## config.mk

```make
export PLATFORM = asap7
export DESIGN_NAME = sum_bcd_display
export DESIGN_NICKNAME = d
export VERILOG_FILES = /design/src/rtl/sum_bcd_display.sv
export SDC_FILE = /design/constraint.sdc
export NUM_CORES = 1
export LEC_CHECK = 0
export ABC_AREA = 1
export BUFFER_PORTS_ARGS = -buffer_cell BUFx2_ASAP7_75t_R
export CORE_UTILIZATION = 55
export CORNER = BC
export DETAILED_ROUTE_END_ITERATION = 10
export PLACE_DENSITY = 0.86
export SETUP_SLACK_MARGIN = 40.0
export SLEW_MARGIN = 10
export SYNTH_ARGS = -nofsm -noshare
export SYNTH_HDL_FRONTEND = slang
export SYNTH_SLANG_ARGS = --single-unit
```

## constraint.sdc

```tcl
# times in ps, capacitances in fF
create_clock -name clk -period 280 [get_ports clk]
set_input_delay 14 -clock clk [delete_from_list [all_inputs] [get_ports clk]]
set_output_delay 14 -clock clk [all_outputs]
set_load 2 [all_outputs]
```

## src/rtl/sum_bcd_display.sv

```systemverilog
// sum_bcd_display: display stage for the 4-bit adder result.
//   Captures a DATA_W-bit binary value on load, converts it to two BCD digits
//   with a sequential shift-add-3 (double-dabble) FSM, then time-multiplexes
//   both digits onto a 2-digit common-anode 7-segment display.
// Ports:
//   clk, rst_n  : clock, synchronous active-low reset
//   load, value : start conversion / binary input (sampled on accepted load)
//   busy        : conversion in progress
//   bcd         : registered result, [7:4] tens, [3:0] units
//   seg_n, dp_n : active-low segments (g..a) and decimal point
//   an_n        : active-low one-hot digit enables, [0] units, [1] tens
module sum_bcd_display #(
  parameter int DATA_W      = 5,
  parameter int REFRESH_DIV = 50000
) (
  input  logic              clk,
  input  logic              rst_n,
  input  logic              load,
  input  logic [DATA_W-1:0] value,
  output logic              busy,
  output logic [7:0]        bcd,
  output logic [6:0]        seg_n,
  output logic              dp_n,
  output logic [1:0]        an_n
);

  localparam int CW = (DATA_W < 2) ? 1 : $clog2(DATA_W);
  localparam int RW = $clog2(REFRESH_DIV);

  typedef enum logic [1:0] {IDLE, SHIFT, DONE} state_t;

  state_t            state_q, state_d;
  logic [DATA_W-1:0] sh_q, sh_d;
  logic [7:0]        scr_q, scr_d, scr_adj;
  logic [CW-1:0]     cnt_q, cnt_d;
  logic [7:0]        bcd_q, bcd_d;
  logic [RW-1:0]     rcnt_q;
  logic              sel_q;
  logic [3:0]        nib;

  function automatic logic [6:0] seg7(input logic [3:0] d);
    logic [6:0] s;
    case (d)
      4'd0:    s = 7'b1000000;
      4'd1:    s = 7'b1111001;
      4'd2:    s = 7'b0100100;
      4'd3:    s = 7'b0110000;
      4'd4:    s = 7'b0011001;
      4'd5:    s = 7'b0010010;
      4'd6:    s = 7'b0000010;
      4'd7:    s = 7'b1111000;
      4'd8:    s = 7'b0000000;
      4'd9:    s = 7'b0010000;
      default: s = 7'b1111111;
    endcase
    return s;
  endfunction

  // Add-3 correction applied to each scratch nibble before the shift.
  always_comb begin
    scr_adj[7:4] = (scr_q[7:4] >= 4'd5) ? scr_q[7:4] + 4'd3 : scr_q[7:4];
    scr_adj[3:0] = (scr_q[3:0] >= 4'd5) ? scr_q[3:0] + 4'd3 : scr_q[3:0];
  end

  always_comb begin
    state_d = state_q;
    sh_d    = sh_q;
    scr_d   = scr_q;
    cnt_d   = cnt_q;
    bcd_d   = bcd_q;
    case (state_q)
      IDLE: if (load) begin
        sh_d    = value;
        scr_d   = '0;
        cnt_d   = '0;
        state_d = SHIFT;
      end
      SHIFT: begin
        {scr_d, sh_d} = {scr_adj, sh_q} << 1;
        cnt_d         = cnt_q + CW'(1);
        if (cnt_q == CW'(DATA_W - 1)) state_d = DONE;
      end
      DONE: begin
        // bcd only changes here, so the display never sees partial results
        bcd_d   = scr_q;
        state_d = IDLE;
      end
      default: state_d = IDLE;
    endcase
  end

  always_ff @(posedge clk) begin
    if (!rst_n) begin
      state_q <= IDLE;
      sh_q    <= '0;
      scr_q   <= '0;
      cnt_q   <= '0;
      bcd_q   <= '0;
    end else begin
      state_q <= state_d;
      sh_q    <= sh_d;
      scr_q   <= scr_d;
      cnt_q   <= cnt_d;
      bcd_q   <= bcd_d;
    end
  end

  // Free-running refresh divider, independent of the conversion FSM.
  always_ff @(posedge clk) begin
    if (!rst_n) begin
      rcnt_q <= '0;
      sel_q  <= 1'b0;
    end else if (rcnt_q == RW'(REFRESH_DIV - 1)) begin
      rcnt_q <= '0;
      sel_q  <= ~sel_q;
    end else begin
      rcnt_q <= rcnt_q + RW'(1);
    end
  end

  always_comb begin
    nib   = sel_q ? bcd_q[7:4] : bcd_q[3:0];
    an_n  = sel_q ? 2'b01 : 2'b10;
    // Leading-zero blanking on the tens digit only; anode stays driven.
    seg_n = (sel_q && bcd_q[7:4] == 4'd0) ? 7'b1111111 : seg7(nib);
  end

  assign busy = (state_q != IDLE);
  assign bcd  = bcd_q;
  assign dp_n = 1'b1;

endmodule

```

==> results of run 1 <==
power breakdown:
part           switching, mW  internal [mW]  total, mW
Combinational         0.0212         0.0169     0.0381
Clock                 0.0835         0.0837      0.167
Sequential           0.00555          0.237      0.242
worst min path at each step:
stage | to | slack [ps] | from | depth (start not counted)
3_5_place_dp | sh_q[0] | 42 | value[0] | 3
3_3_place_gp | cnt_q[2] | 41 | cnt_q[2] | 2
6_report | sh_q[0] | 6 | rst_n | 2
5_1_grt | sh_q[0] | 5 | value[0] | 4
4_1_cts | sh_q[0] | 4 | rst_n | 2
2_1_floorplan | rcnt_q[1] | 23 | rst_n | 2
worst max-delay path: cells and delay by family, from the launching register on:
kind | cells | cell delay (ps)
DFF | 1 | 62
buffers and inverters | 3 | 49
AOI/OAI and AO/OA | 2 | 39
and+or+nand+nor | 2 | 26
area by class of cell:
cell class | instances | area (um^2) | area share
clock buffer | 7 | 0.919 | 0.0215
clock inverter | 1 | 0.102 | 0.00239
inverter | 41 | 1.98 | 0.0464
multi-input combinational | 203 | 21.9 | 0.514
sequential | 43 | 12.6 | 0.294
tap | 60 | 1.75 | 0.0410
tie | 1 | 0.0437 | 0.00102
timing repair buffer | 43 | 3.41 | 0.0799
flip-flops by register name, summed over array words and instances, names as in the netlist:
name,cells
bcd,8
state_q,2
scr_q,8
cnt_q,3
sh_q,5
rcnt_q,16
sel_q,1
through the flow:
stage / hold WS [ps] / worst slack, ps / area, um^2 / std cells / power [mW]
detailed placement: 42.3 / 65.8 / 40.2 / 375 / 0.288
finish: 5.79 / 45.9 / 42.7 / 399 / 0.448
global route: 5.00 / 38.0 / 42.7 / 399 / 0.456
global placement: 41.3 / 70.0 / 40.2 / 375 / 0.287
CTS: 4.15 / 40.5 / 42.1 / 393 / 0.448
floorplan: 22.7 / 104 / 38.2 / 303 / 0.284
cell families (layout without fill, tap and decap cells):
logic type / after synthesis / after routing
AO/OA/AOI/OAI: 77 / 77
XOR/XNOR: 9 / 9
buffers and inverters: 56 / 92
flip-flops: 43 / 43
other: 1 / 1
AND/OR/NAND/NOR: 117 / 117
per-layer routing:
metal,global-route usage,share of wire,up-vias
M2,0.153,0.42,1309
M3,0.139,0.50,79
M1,-,-,1037
M4,0.0213,0.056,11
M5,0.0175,0.023,0
M6,0,0,0
M7,0,0,-
cell usage in the layout, fill, tap and decap left out, types with 3 or more instances in the layout:
cell and n:
NAND3x1 8, AND2x2 6, AND3x1 6, OA21x2 11
NOR3x1 3, AOI21x1 22, BUFx3 19, NOR2x1 32
BUFx2 29, AO21x1 16, NAND2x1 41, NAND2x2 6
XOR2x2 7, INVx1 35, OAI21x1 15, NOR2x2 7
DFFHQNx1 42, OA211x2 10
repair_timing:
action / CTS / global route
gates resized for setup: 1 / 7
pin swaps: 0 / 3
endpoints found under the hold margin: 5 / 0
setup buffers: 5 / 6
endpoints found under the setup margin: 7 / 6
hold buffers: 5 / 0
==> impl_metrics.csv, run 1 <==
group,metric,value,unit
timing,rsz0062_at_grt,"true",
timing,finalCriticalPeriod,234,ps
global_route,grt_usage,0.0684,
global_route,grt_pass1_vias,2352,
logic_synthesis,synth_cell_types,34,
critical_path,required,266,ps
placement,place_hpwl,425,um
logic_synthesis,yosys-top-cells-area,"DFFHQNx1 (33%), NAND2x1 (9.4%), NOR2x1 (7.3%)",
status,status,"finished, final reports clean",
logic_synthesis,yosysTopAreaCell,"DFFHQNx1",
cells_and_area,n_fill_cell,352,
timing,drv_slew,0,
detailed_routing,wl_m4,32,um
cells_and_area,nets,346,
detailed_routing,wl_per_cell,1.44,um
die,ios,27,
logic_synthesis,ys_ff_latch,43,
timing,fmax,4270,MHz
logic_synthesis,syn_area,38.2,um^2
logic_synthesis,synth_async_sr_flop_share,0,
global_route,grt_start_max_net_pins,21,
power,power.density,10500,nW/um^2
timing,skew,4.46,ps
clock_tree,clkTransAtPathRegs,33,ps
logic_synthesis,synthAdderAreaFrac,0,
job,cap_violations,0,
clock_tree,cts_sinks,43,
logic_synthesis,yosysWarnings,1,
clock_tree,htreeDepth,2,
critical_path,path_max_fanout,8,
detailed_routing,avgViaCountPerCell,6.11,
critical_path,crit_start,"sel_q",
logic_synthesis,synth-seq-area-share,0.328,
detailed_routing,totalWireLength,573,um
clock_tree,cts_inserted_buffers,5,
placement,placement.io_buffers,25,
clock_tree,cts_tree,"done",
detailed_routing,drc_errors,0,
logic_synthesis,avgSynthCellArea,0.126,um^2
detailed_routing,dr_total_vias,2436,
die,dieArea,107,um^2
logic_synthesis,synth.most_common_cell,"DFFHQNx1",
detailed_routing,ant_nets,0,
timing,worst_slew_pin_slew,105,ps
logic_synthesis,synth_fp_nets,311,
power,p_leak,27.5,nW
cells_and_area,fin_util,0.638,
placement,gp_congestion,0.548,
hold_path,hold_class,"primary input to register",
clock_tree,clock-root-buffer,"BUFx2",
timing,finalSetupViolCount,0,
critical_path,critPathLaunchType,"register",
die,die_y,10.3,um
critical_path,path_cells,"BUFx3 -> OAI21x1 -> INVx3 -> NAND2x2 -> AOI21x1 -> NAND2x2 -> BUFx3",
critical_path,endpoint,"seg_n[4]",
critical_path,reg2reg_slack,79,ps
critical_path,cp.arrival,220,ps
logic_synthesis,synth_top_cells_by_count,"DFFHQNx1 (43), NAND2x1 (41), INVx1 (35)",
critical_path,crit_type,"register to primary output",
timing,hold_viol_final,0,
logic_synthesis,synth_comb_area_leader,"simple AND/OR/NAND/NOR gates",
clock_tree,clk_latency,42,ps
critical_path,rr_startpoint,"rcnt_q[0]",
timing,fin_crit_sh,0.836,
logic_synthesis,post_synth_xor_area_fraction,0.0378,
clock_tree,clock_path_buffers,2,
global_route,globalRoute.totalOverflow,0,
cells_and_area,layout-drive-gt1-share,0.330,
detailed_routing,wl_m3,286,um
cells_and_area,area_growth,11.9,%
detailed_routing,dr.pass1.iters,2,
die,placementRows,30,
detailed_routing,m2_length,241,um
timing,relSlewSlack,0.673,
die,core_area,66.9,um^2
timing,final.setup.tns,0,ps
logic_synthesis,synthSimpleGateAreaFrac,0.317,
logic_synthesis,syn_inst,303,
logic_synthesis,dominantRegCellSynth,"DFFHQNx1",
logic_synthesis,synth.top_cell.area_share,0.328,
critical_path,max_stage_delay,62,ps
die,dieWidth,10.3,um
power,vdd_drop_max,2.96,mV
detailed_routing,drtIter0Drc,35,
critical_path,end_kind,"primary output",
cells_and_area,n_antenna_cell,0,
logic_synthesis,synth_compound_area_frac,0.220,
global_route,grt_pass1_wl,988,um
die,initial_core_util,0.570,
critical_path,r2r_end,"rcnt_q[9]",
critical_path,cp_slowest_cell,"DFFHQNx2",
critical_path,ff2ff_path_depth,6,
No activity file was read; power rests on OpenSTA's default activity.
==> run 2, diff against run 1 <==
- CORE_UTILIZATION: 55 -> 54
- PLACE_DENSITY: 0.86 -> 0.88
- clock period: 280 -> 185 ps (I/O delays scaled with it)
==> run 2 against run 1 <==
The flow now finishes with violations (setup timing). Combinational power is 100% higher. Setup slack worse by 77 ps. Sequential power rose by 51%. Non-clock buffer count rose by 55. Die area up 1.5%. Routed wire length increased by 41%. Via count up 18%. Clock skew decreased by 0.16 ps. Clock-buffer cell count up 1. Power increased by 60%.
==> impl_metrics.csv, run 2 (same netlist as run 1, synthesis figures left out) <==
group,metric,value,unit
timing,rsz0062_at_grt,"true",
power,finalPower,718,uW
critical_path,endpoint,"seg_n[3]",
global_route,grt_use_m3,0.194,
status,status,"finished with violations",
detailed_routing,dr.pass1.iters,3,
clock_tree,cts_tree,"done",
clock_tree,clk_latency,41,ps
die,initial_core_util,0.563,
critical_path,reg2reg_slack,27,ps
status,violations,"setup timing",
clock_tree,clock_path_buffers,2,
critical_path,cp.arrival,207,ps
global_route,globalRoute.totalOverflow,0,
clock_tree,clkTransAtPathRegs,31,ps
critical_path,path_max_fanout,4,
power,power.density,14300,nW/um^2
timing,drv_slew,0,
detailed_routing,totalWireLength,806,um
global_route,grt_usage,0.0899,
timing,relSlewSlack,0.739,
cells_and_area,layout-drive-gt1-share,0.506,
placement,placement.io_buffers,25,
cells_and_area,largest_register_ffs,16,
critical_path,crit_type,"register to primary output",
timing,hold_ws,1.65,ps
power,p_leak,38.4,nW
job,cap_violations,0,
cells_and_area,area_growth,31.3,%
cells_and_area,layout_common_cells,"BUFx3 (55), DFFHQNx1 (35), NAND2x1 (33), BUFx2 (30), INVx1 (29)",
global_route,grt_start_max_net_pins,17,
global_route,top_usage_layer,"M2",
critical_path,end_kind,"primary output",
timing,worst_slew_pin_slew,83.5,ps
cells_and_area,regMostFlops,"rcnt_q",
hold_path,hold_class,"primary input to register",
timing,finalSetupViolCount,7,
timing,skew,4.30,ps
timing,fin_crit_sh,1.17,
timing,finalCriticalPeriod,216,ps
timing,hold_viol_final,0,
global_route,grt_pass1_vias,2711,
detailed_routing,drc_errors,0,
die,die_y,10.4,um
die,core_area,67.8,um^2
cells_and_area,n_antenna_cell,0,
clock_tree,clock-root-buffer,"BUFx2",
detailed_routing,drtIter0Drc,52,
die,dieArea,108,um^2
timing,final.setup.tns,-205,ps
detailed_routing,wl_m4,75,um
global_route,grt_pass1_wl,1280,um
critical_path,r2r_end,"rcnt_q[15]",
detailed_routing,wl_m3,437,um
cells_and_area,fin_util,0.739,
critical_path,critPathLaunchType,"register",
clock_tree,cts_sinks,43,
placement,gp_congestion,0.521,
clock_tree,htreeDepth,2,
global_route,use_m4,0.0255,
cells_and_area,nets,402,
die,dieWidth,10.4,um
power,vdd_drop_max,5.85,mV
detailed_routing,m2_length,280,um
global_route,gr-usage-m2,0.194,
timing,fmax,4620,MHz
die,ios,27,
detailed_routing,ant_nets,0,
detailed_routing,avgViaCountPerCell,6.30,
detailed_routing,dr_total_vias,2867,
clock_tree,cts_inserted_buffers,5,
detailed_routing,wl_per_cell,1.77,um
critical_path,rr_startpoint,"rcnt_q[0]",
critical_path,required,176,ps
die,placementRows,30,
timing,layout_setup_ws,-31.3,ps
critical_path,crit_start,"sel_q",
cells_and_area,final_common_cell,"BUFx3",
critical_path,ff2ff_path_depth,8,
placement,place_hpwl,444,um
## run 2: changes by cell type in the layout (fill, tap and decap cells not counted), moves of 2 or more
| cell | previous run | this run |
|---|---|---|
| NOR2x2 | 7 | 15 |
| DFFHQNx1 | 42 | 35 |
| NOR2x1 | 32 | 24 |
| BUFx3 | 19 | 55 |
| INVx2 | 2 | 7 |
| BUFx6f | 0 | 19 |
| NAND2x2 | 6 | 14 |
| INVx1 | 35 | 29 |
| DFFHQNx2 | 1 | 8 |
| NAND2x1 | 41 | 33 |
| INVx4 | 1 | 3 |
## run 2: routing by layer
| metal | vias to the layer above | part of all wire |
|---|---|---|
| M1 | 1148 | - |
| M4 | 20 | 0.093 |
| M7 | - | 0 |
| M3 | 163 | 0.54 |
| M5 | 0 | 0.015 |
| M2 | 1536 | 0.35 |
| M6 | 0 | 0 |
## run 2: area by class of cell
| class | count | area [um^2] |
|---|---|---|
| clock buffers | 8 | 1.11 |
| well taps | 60 | 1.75 |
| inverters | 41 | 2.13 |
| flip-flops and latches | 43 | 12.7 |
| fillers | 281 | 17.7 |
| tie cells | 1 | 0.0437 |
| repair inverters | 1 | 0.0583 |
| multi-input cells | 203 | 23.0 |
| repair buffers | 98 | 9.33 |
## run 2: power breakdown
group	switching, mW	total (mW)	internal, mW
sequential	0.00708	0.365	0.358
combinational	0.0388	0.0775	0.0387
clock	0.123	0.275	0.152
total	0.169	0.718	0.549
## run 2: critical path, stage by stage (launching register included)
cell and delay [ps]:
DFFHQNx2 53, BUFx6f 18, NAND2x2 7, OAI21x1 13
INVx3 11, BUFx6f 14, AOI21x1 10, NAND2x1 15
OAI21x1 8, BUFx3 14
## run 2: repair_timing
action	CTS	global route
hold buffers	7	0
endpoints found under the hold margin	6	0
resized for setup	56	10
setup buffers	37	13
endpoints found under the setup margin	40	36
pin swaps	33	27
cloned	2	2
## run 2: how the worst min path moves through the flow
| stage | startpoint | slack (ps) | to | depth (start not counted) |
|---|---|---|---|---|
| final | value[0] | 2 | sh_q[0] | 4 |
| after global routing | value[0] | 0.1 | sh_q[0] | 4 |
| after CTS | value[0] | 0.9 | sh_q[0] | 4 |
| after detailed placement | rst_n | 30 | sh_q[0] | 2 |
| after global placement | rst_n | 30 | sh_q[0] | 2 |
| after floorplan | rst_n | 18 | rcnt_q[1] | 2 |
## run 2: metrics by stage
step | instance area (um^2) | setup slack [ps] | std cells
6_report | 50.1 | -31.3 | 455
2_1_floorplan | 38.5 | 15.3 | 303
4_1_cts | 48.6 | -27.6 | 440
5_1_grt | 50.1 | -39.7 | 455
3_3_place_gp | 41.4 | 7.45 | 386
3_5_place_dp | 41.4 | 5.58 | 386
==> run 3, diff against run 2 <==
- ABC_AREA: 1 -> default
- CORE_UTILIZATION: 54 -> 53
==> run 3 against run 2 <==
Clock power is 39% lower. Synthesized cell count down 15%. The flow still finishes with violations (setup timing). Critical endpoint is now seg_n[2]. Largest power group unchanged. Sequential power is essentially flat. Flip-flop and latch count unchanged.
==> impl_metrics.csv, run 3 <==
group,metric,value,unit
placement,placedCellCount,354,
timing,hold_viol_final,0,
critical_path,end_kind,"primary output",
die,ios,27,
timing,finalSetupViolCount,20,
critical_path,critPathLaunchType,"register",
logic_synthesis,dominantRegCellSynth,"DFFHQNx1",
logic_synthesis,synth_cell_types,27,
detailed_routing,wl_per_cell,1.56,um
clock_tree,clk_latency,41,ps
critical_path,path_cells,"AND2x2 -> AO21x2 -> BUFx6f -> NAND2x2 -> AO21x1 -> OR2x2 -> BUFx3",
critical_path,cp.depth,7,
global_route,grt_pass1_vias,2310,
critical_path,cp.arrival,214,ps
global_route,grt_usage,0.0740,
die,core_area,58.4,um^2
timing,relSlewSlack,0.838,
critical_path,path_max_fanout,5,
logic_synthesis,synth_top_cells_by_count,"DFFHQNx1 (43), INVx1 (28), AO21x1 (24), NAND2x1 (24), AND3x1 (20)",
cells_and_area,nets,341,
detailed_routing,dr_total_vias,2466,
logic_synthesis,syn_area,31.9,um^2
timing,finalCriticalPeriod,223,ps
cells_and_area,regMostFlops,"rcnt_q",
placement,gp_congestion,0.525,
clock_tree,htreeDepth,2,
detailed_routing,drtIter0Drc,40,
critical_path,crit_type,"register to primary output",
logic_synthesis,avgSynthCellArea,0.124,um^2
die,dieArea,95.2,um^2
clock_tree,clock-root-buffer,"BUFx2",
clock_tree,cts_tree,"done",
logic_synthesis,yosys-top-cells-area,"DFFHQNx1 (39%), AO21x1 (6.6%), NAND2x1 (6.6%)",
die,die_y,9.76,um
logic_synthesis,ys_ff_latch,43,
detailed_routing,totalWireLength,607,um
critical_path,max_stage_delay,56,ps
status,violations,"setup timing",
critical_path,required,176,ps
cells_and_area,fin_util,0.714,
logic_synthesis,synth.top_cell.area_share,0.393,
logic_synthesis,yosysTopAreaCell,"DFFHQNx1",
logic_synthesis,syn_inst,257,
cells_and_area,final_common_cell,"BUFx3",
cells_and_area,area_growth,30.7,%
detailed_routing,dr.pass1.iters,3,
hold_path,hold_class,"primary input to register",
global_route,globalRoute.totalOverflow,0,
clock_tree,cts_inserted_buffers,5,
cells_and_area,multi_input_area,18.1,um^2
timing,layout_setup_ws,-38.1,ps
clock_tree,clock_path_buffers,2,
cells_and_area,n_antenna_cell,0,
logic_synthesis,synth.most_common_cell,"DFFHQNx1",
detailed_routing,ant_nets,0,
logic_synthesis,synth-seq-area-share,0.393,
status,status,"finished with violations",
timing,fin_crit_sh,1.21,
die,initial_core_util,0.546,
logic_synthesis,synth_async_sr_flop_share,0,
timing,rsz0062_at_grt,"true",
critical_path,cpLargestDelayFamily,"flip-flops",
cells_and_area,regArea,12.6,um^2
timing,worst_slew_pin_slew,51.8,ps
timing,skew,3.48,ps
die,placementRows,28,
cells_and_area,layout-drive-gt1-share,0.464,
clock_tree,clkTransAtPathRegs,29,ps
power,p_leak,32.7,nW
timing,fmax,4480,MHz
cells_and_area,n_fill_cell,255,
job,cap_violations,0,
detailed_routing,drc_errors,0,
critical_path,cp_slowest_cell,"DFFHQNx2",
cells_and_area,largest_register_ffs,16,
logic_synthesis,synth_fp_nets,265,
timing,drv_slew,0,
detailed_routing,avgViaCountPerCell,6.32,
cells_and_area,layout_common_cells,"BUFx3 (46), DFFHQNx1 (39), BUFx2 (29), INVx1 (25), AO21x1 (22)",
logic_synthesis,yosysWarnings,1,
global_route,grt_pass1_wl,946,um
cells_and_area,fin_cells,390,
placement,place_ws,-21.6,ps
power,power.density,14600,nW/um^2
timing,final.setup.tns,-479,ps
placement,placement.io_buffers,25,
critical_path,ff2ff_path_depth,7,
clock_tree,cts_sinks,43,
placement,place_hpwl,412,um
global_route,grt_start_max_net_pins,20,
critical_path,crit_buf_inv,2,
hold_path,whs_path_depth,3,
power,vdd_drop_max,4.22,mV
die,dieWidth,9.76,um
-- run 3: area by class of cell --
type | instances | share of cell area
clock buffer | 8 | 0.0140
sequential | 43 | 0.302
inverter | 28 | 0.0318
timing repair buffer | 80 | 0.179
tie | 1 | 0.00105
tap | 56 | 0.0392
multi-input combinational | 174 | 0.433
-- run 3: worst min-delay path, stage by stage --
cell and delay [ps]:
BUFx2 10, AO21x1 13, OA211x2 21
-- run 3: per-layer routing --
layer	part of all wire	wire length (um)	GRT usage	up-vias
M5	0.018	11	0.0176	0
M2	0.36	217	0.154	1296
M7	0	0	0	-
M6	0	0	0	0
M1	-	-	-	1044
M4	0.074	45	0.0224	16
M3	0.55	333	0.161	110
-- run 3: repair_timing --
action	CTS	global route
gates resized for setup	22	15
setup endpoints to repair	32	32
cloned	1	1
setup buffers	12	9
pin swaps	16	14
hold buffers	3	2
hold endpoints to repair	5	2
-- run 3: path summary, 6_finish.rpt --
| check | startpoint | end | slack, ps |
|---|---|---|---|
| max | sel_q | seg_n[2] | -38 |
| min | value[1] | sh_q[1] | 0.7 |
| max reg2reg | rcnt_q[2] | rcnt_q[4] | -26 |
| min reg2reg | sh_q[4] | scr_q[0] | 38 |
-- run 3: kinds of logic (layout without fill, tap and decap cells) --
group                     after synthesis  after routing  share of synthesized area
xor gates and xnor gates                7              7                     0.0352
buffers and inverters                  41            116                     0.0686
other                                   1              1                    0.00137
DFF                                    43             43                      0.393
and+or+nand+nor                       101            103                      0.289
AOI/OAI and AO/OA                      64             64                      0.213
-- run 3: per-stage QoR --
stage / hold slack (ps) / total power, mW / area (um^2)
final: 0.743 / 0.608 / 41.7
after global routing: 0.0920 / 0.620 / 41.7
after CTS: 0.426 / 0.597 / 40.0
after detailed placement: 37.2 / 0.436 / 37.4
after global placement: 36.6 / 0.435 / 37.4
after floorplan: 19.0 / 0.425 / 32.4
-- run 3: power by group --
group / internal, mW / switching [mW] / leakage, nW
combinational: 0.0405 / 0.0344 / 25.1
sequential: 0.358 / 0.00760 / 7.22
clock: 0.0572 / 0.111 / 0.348
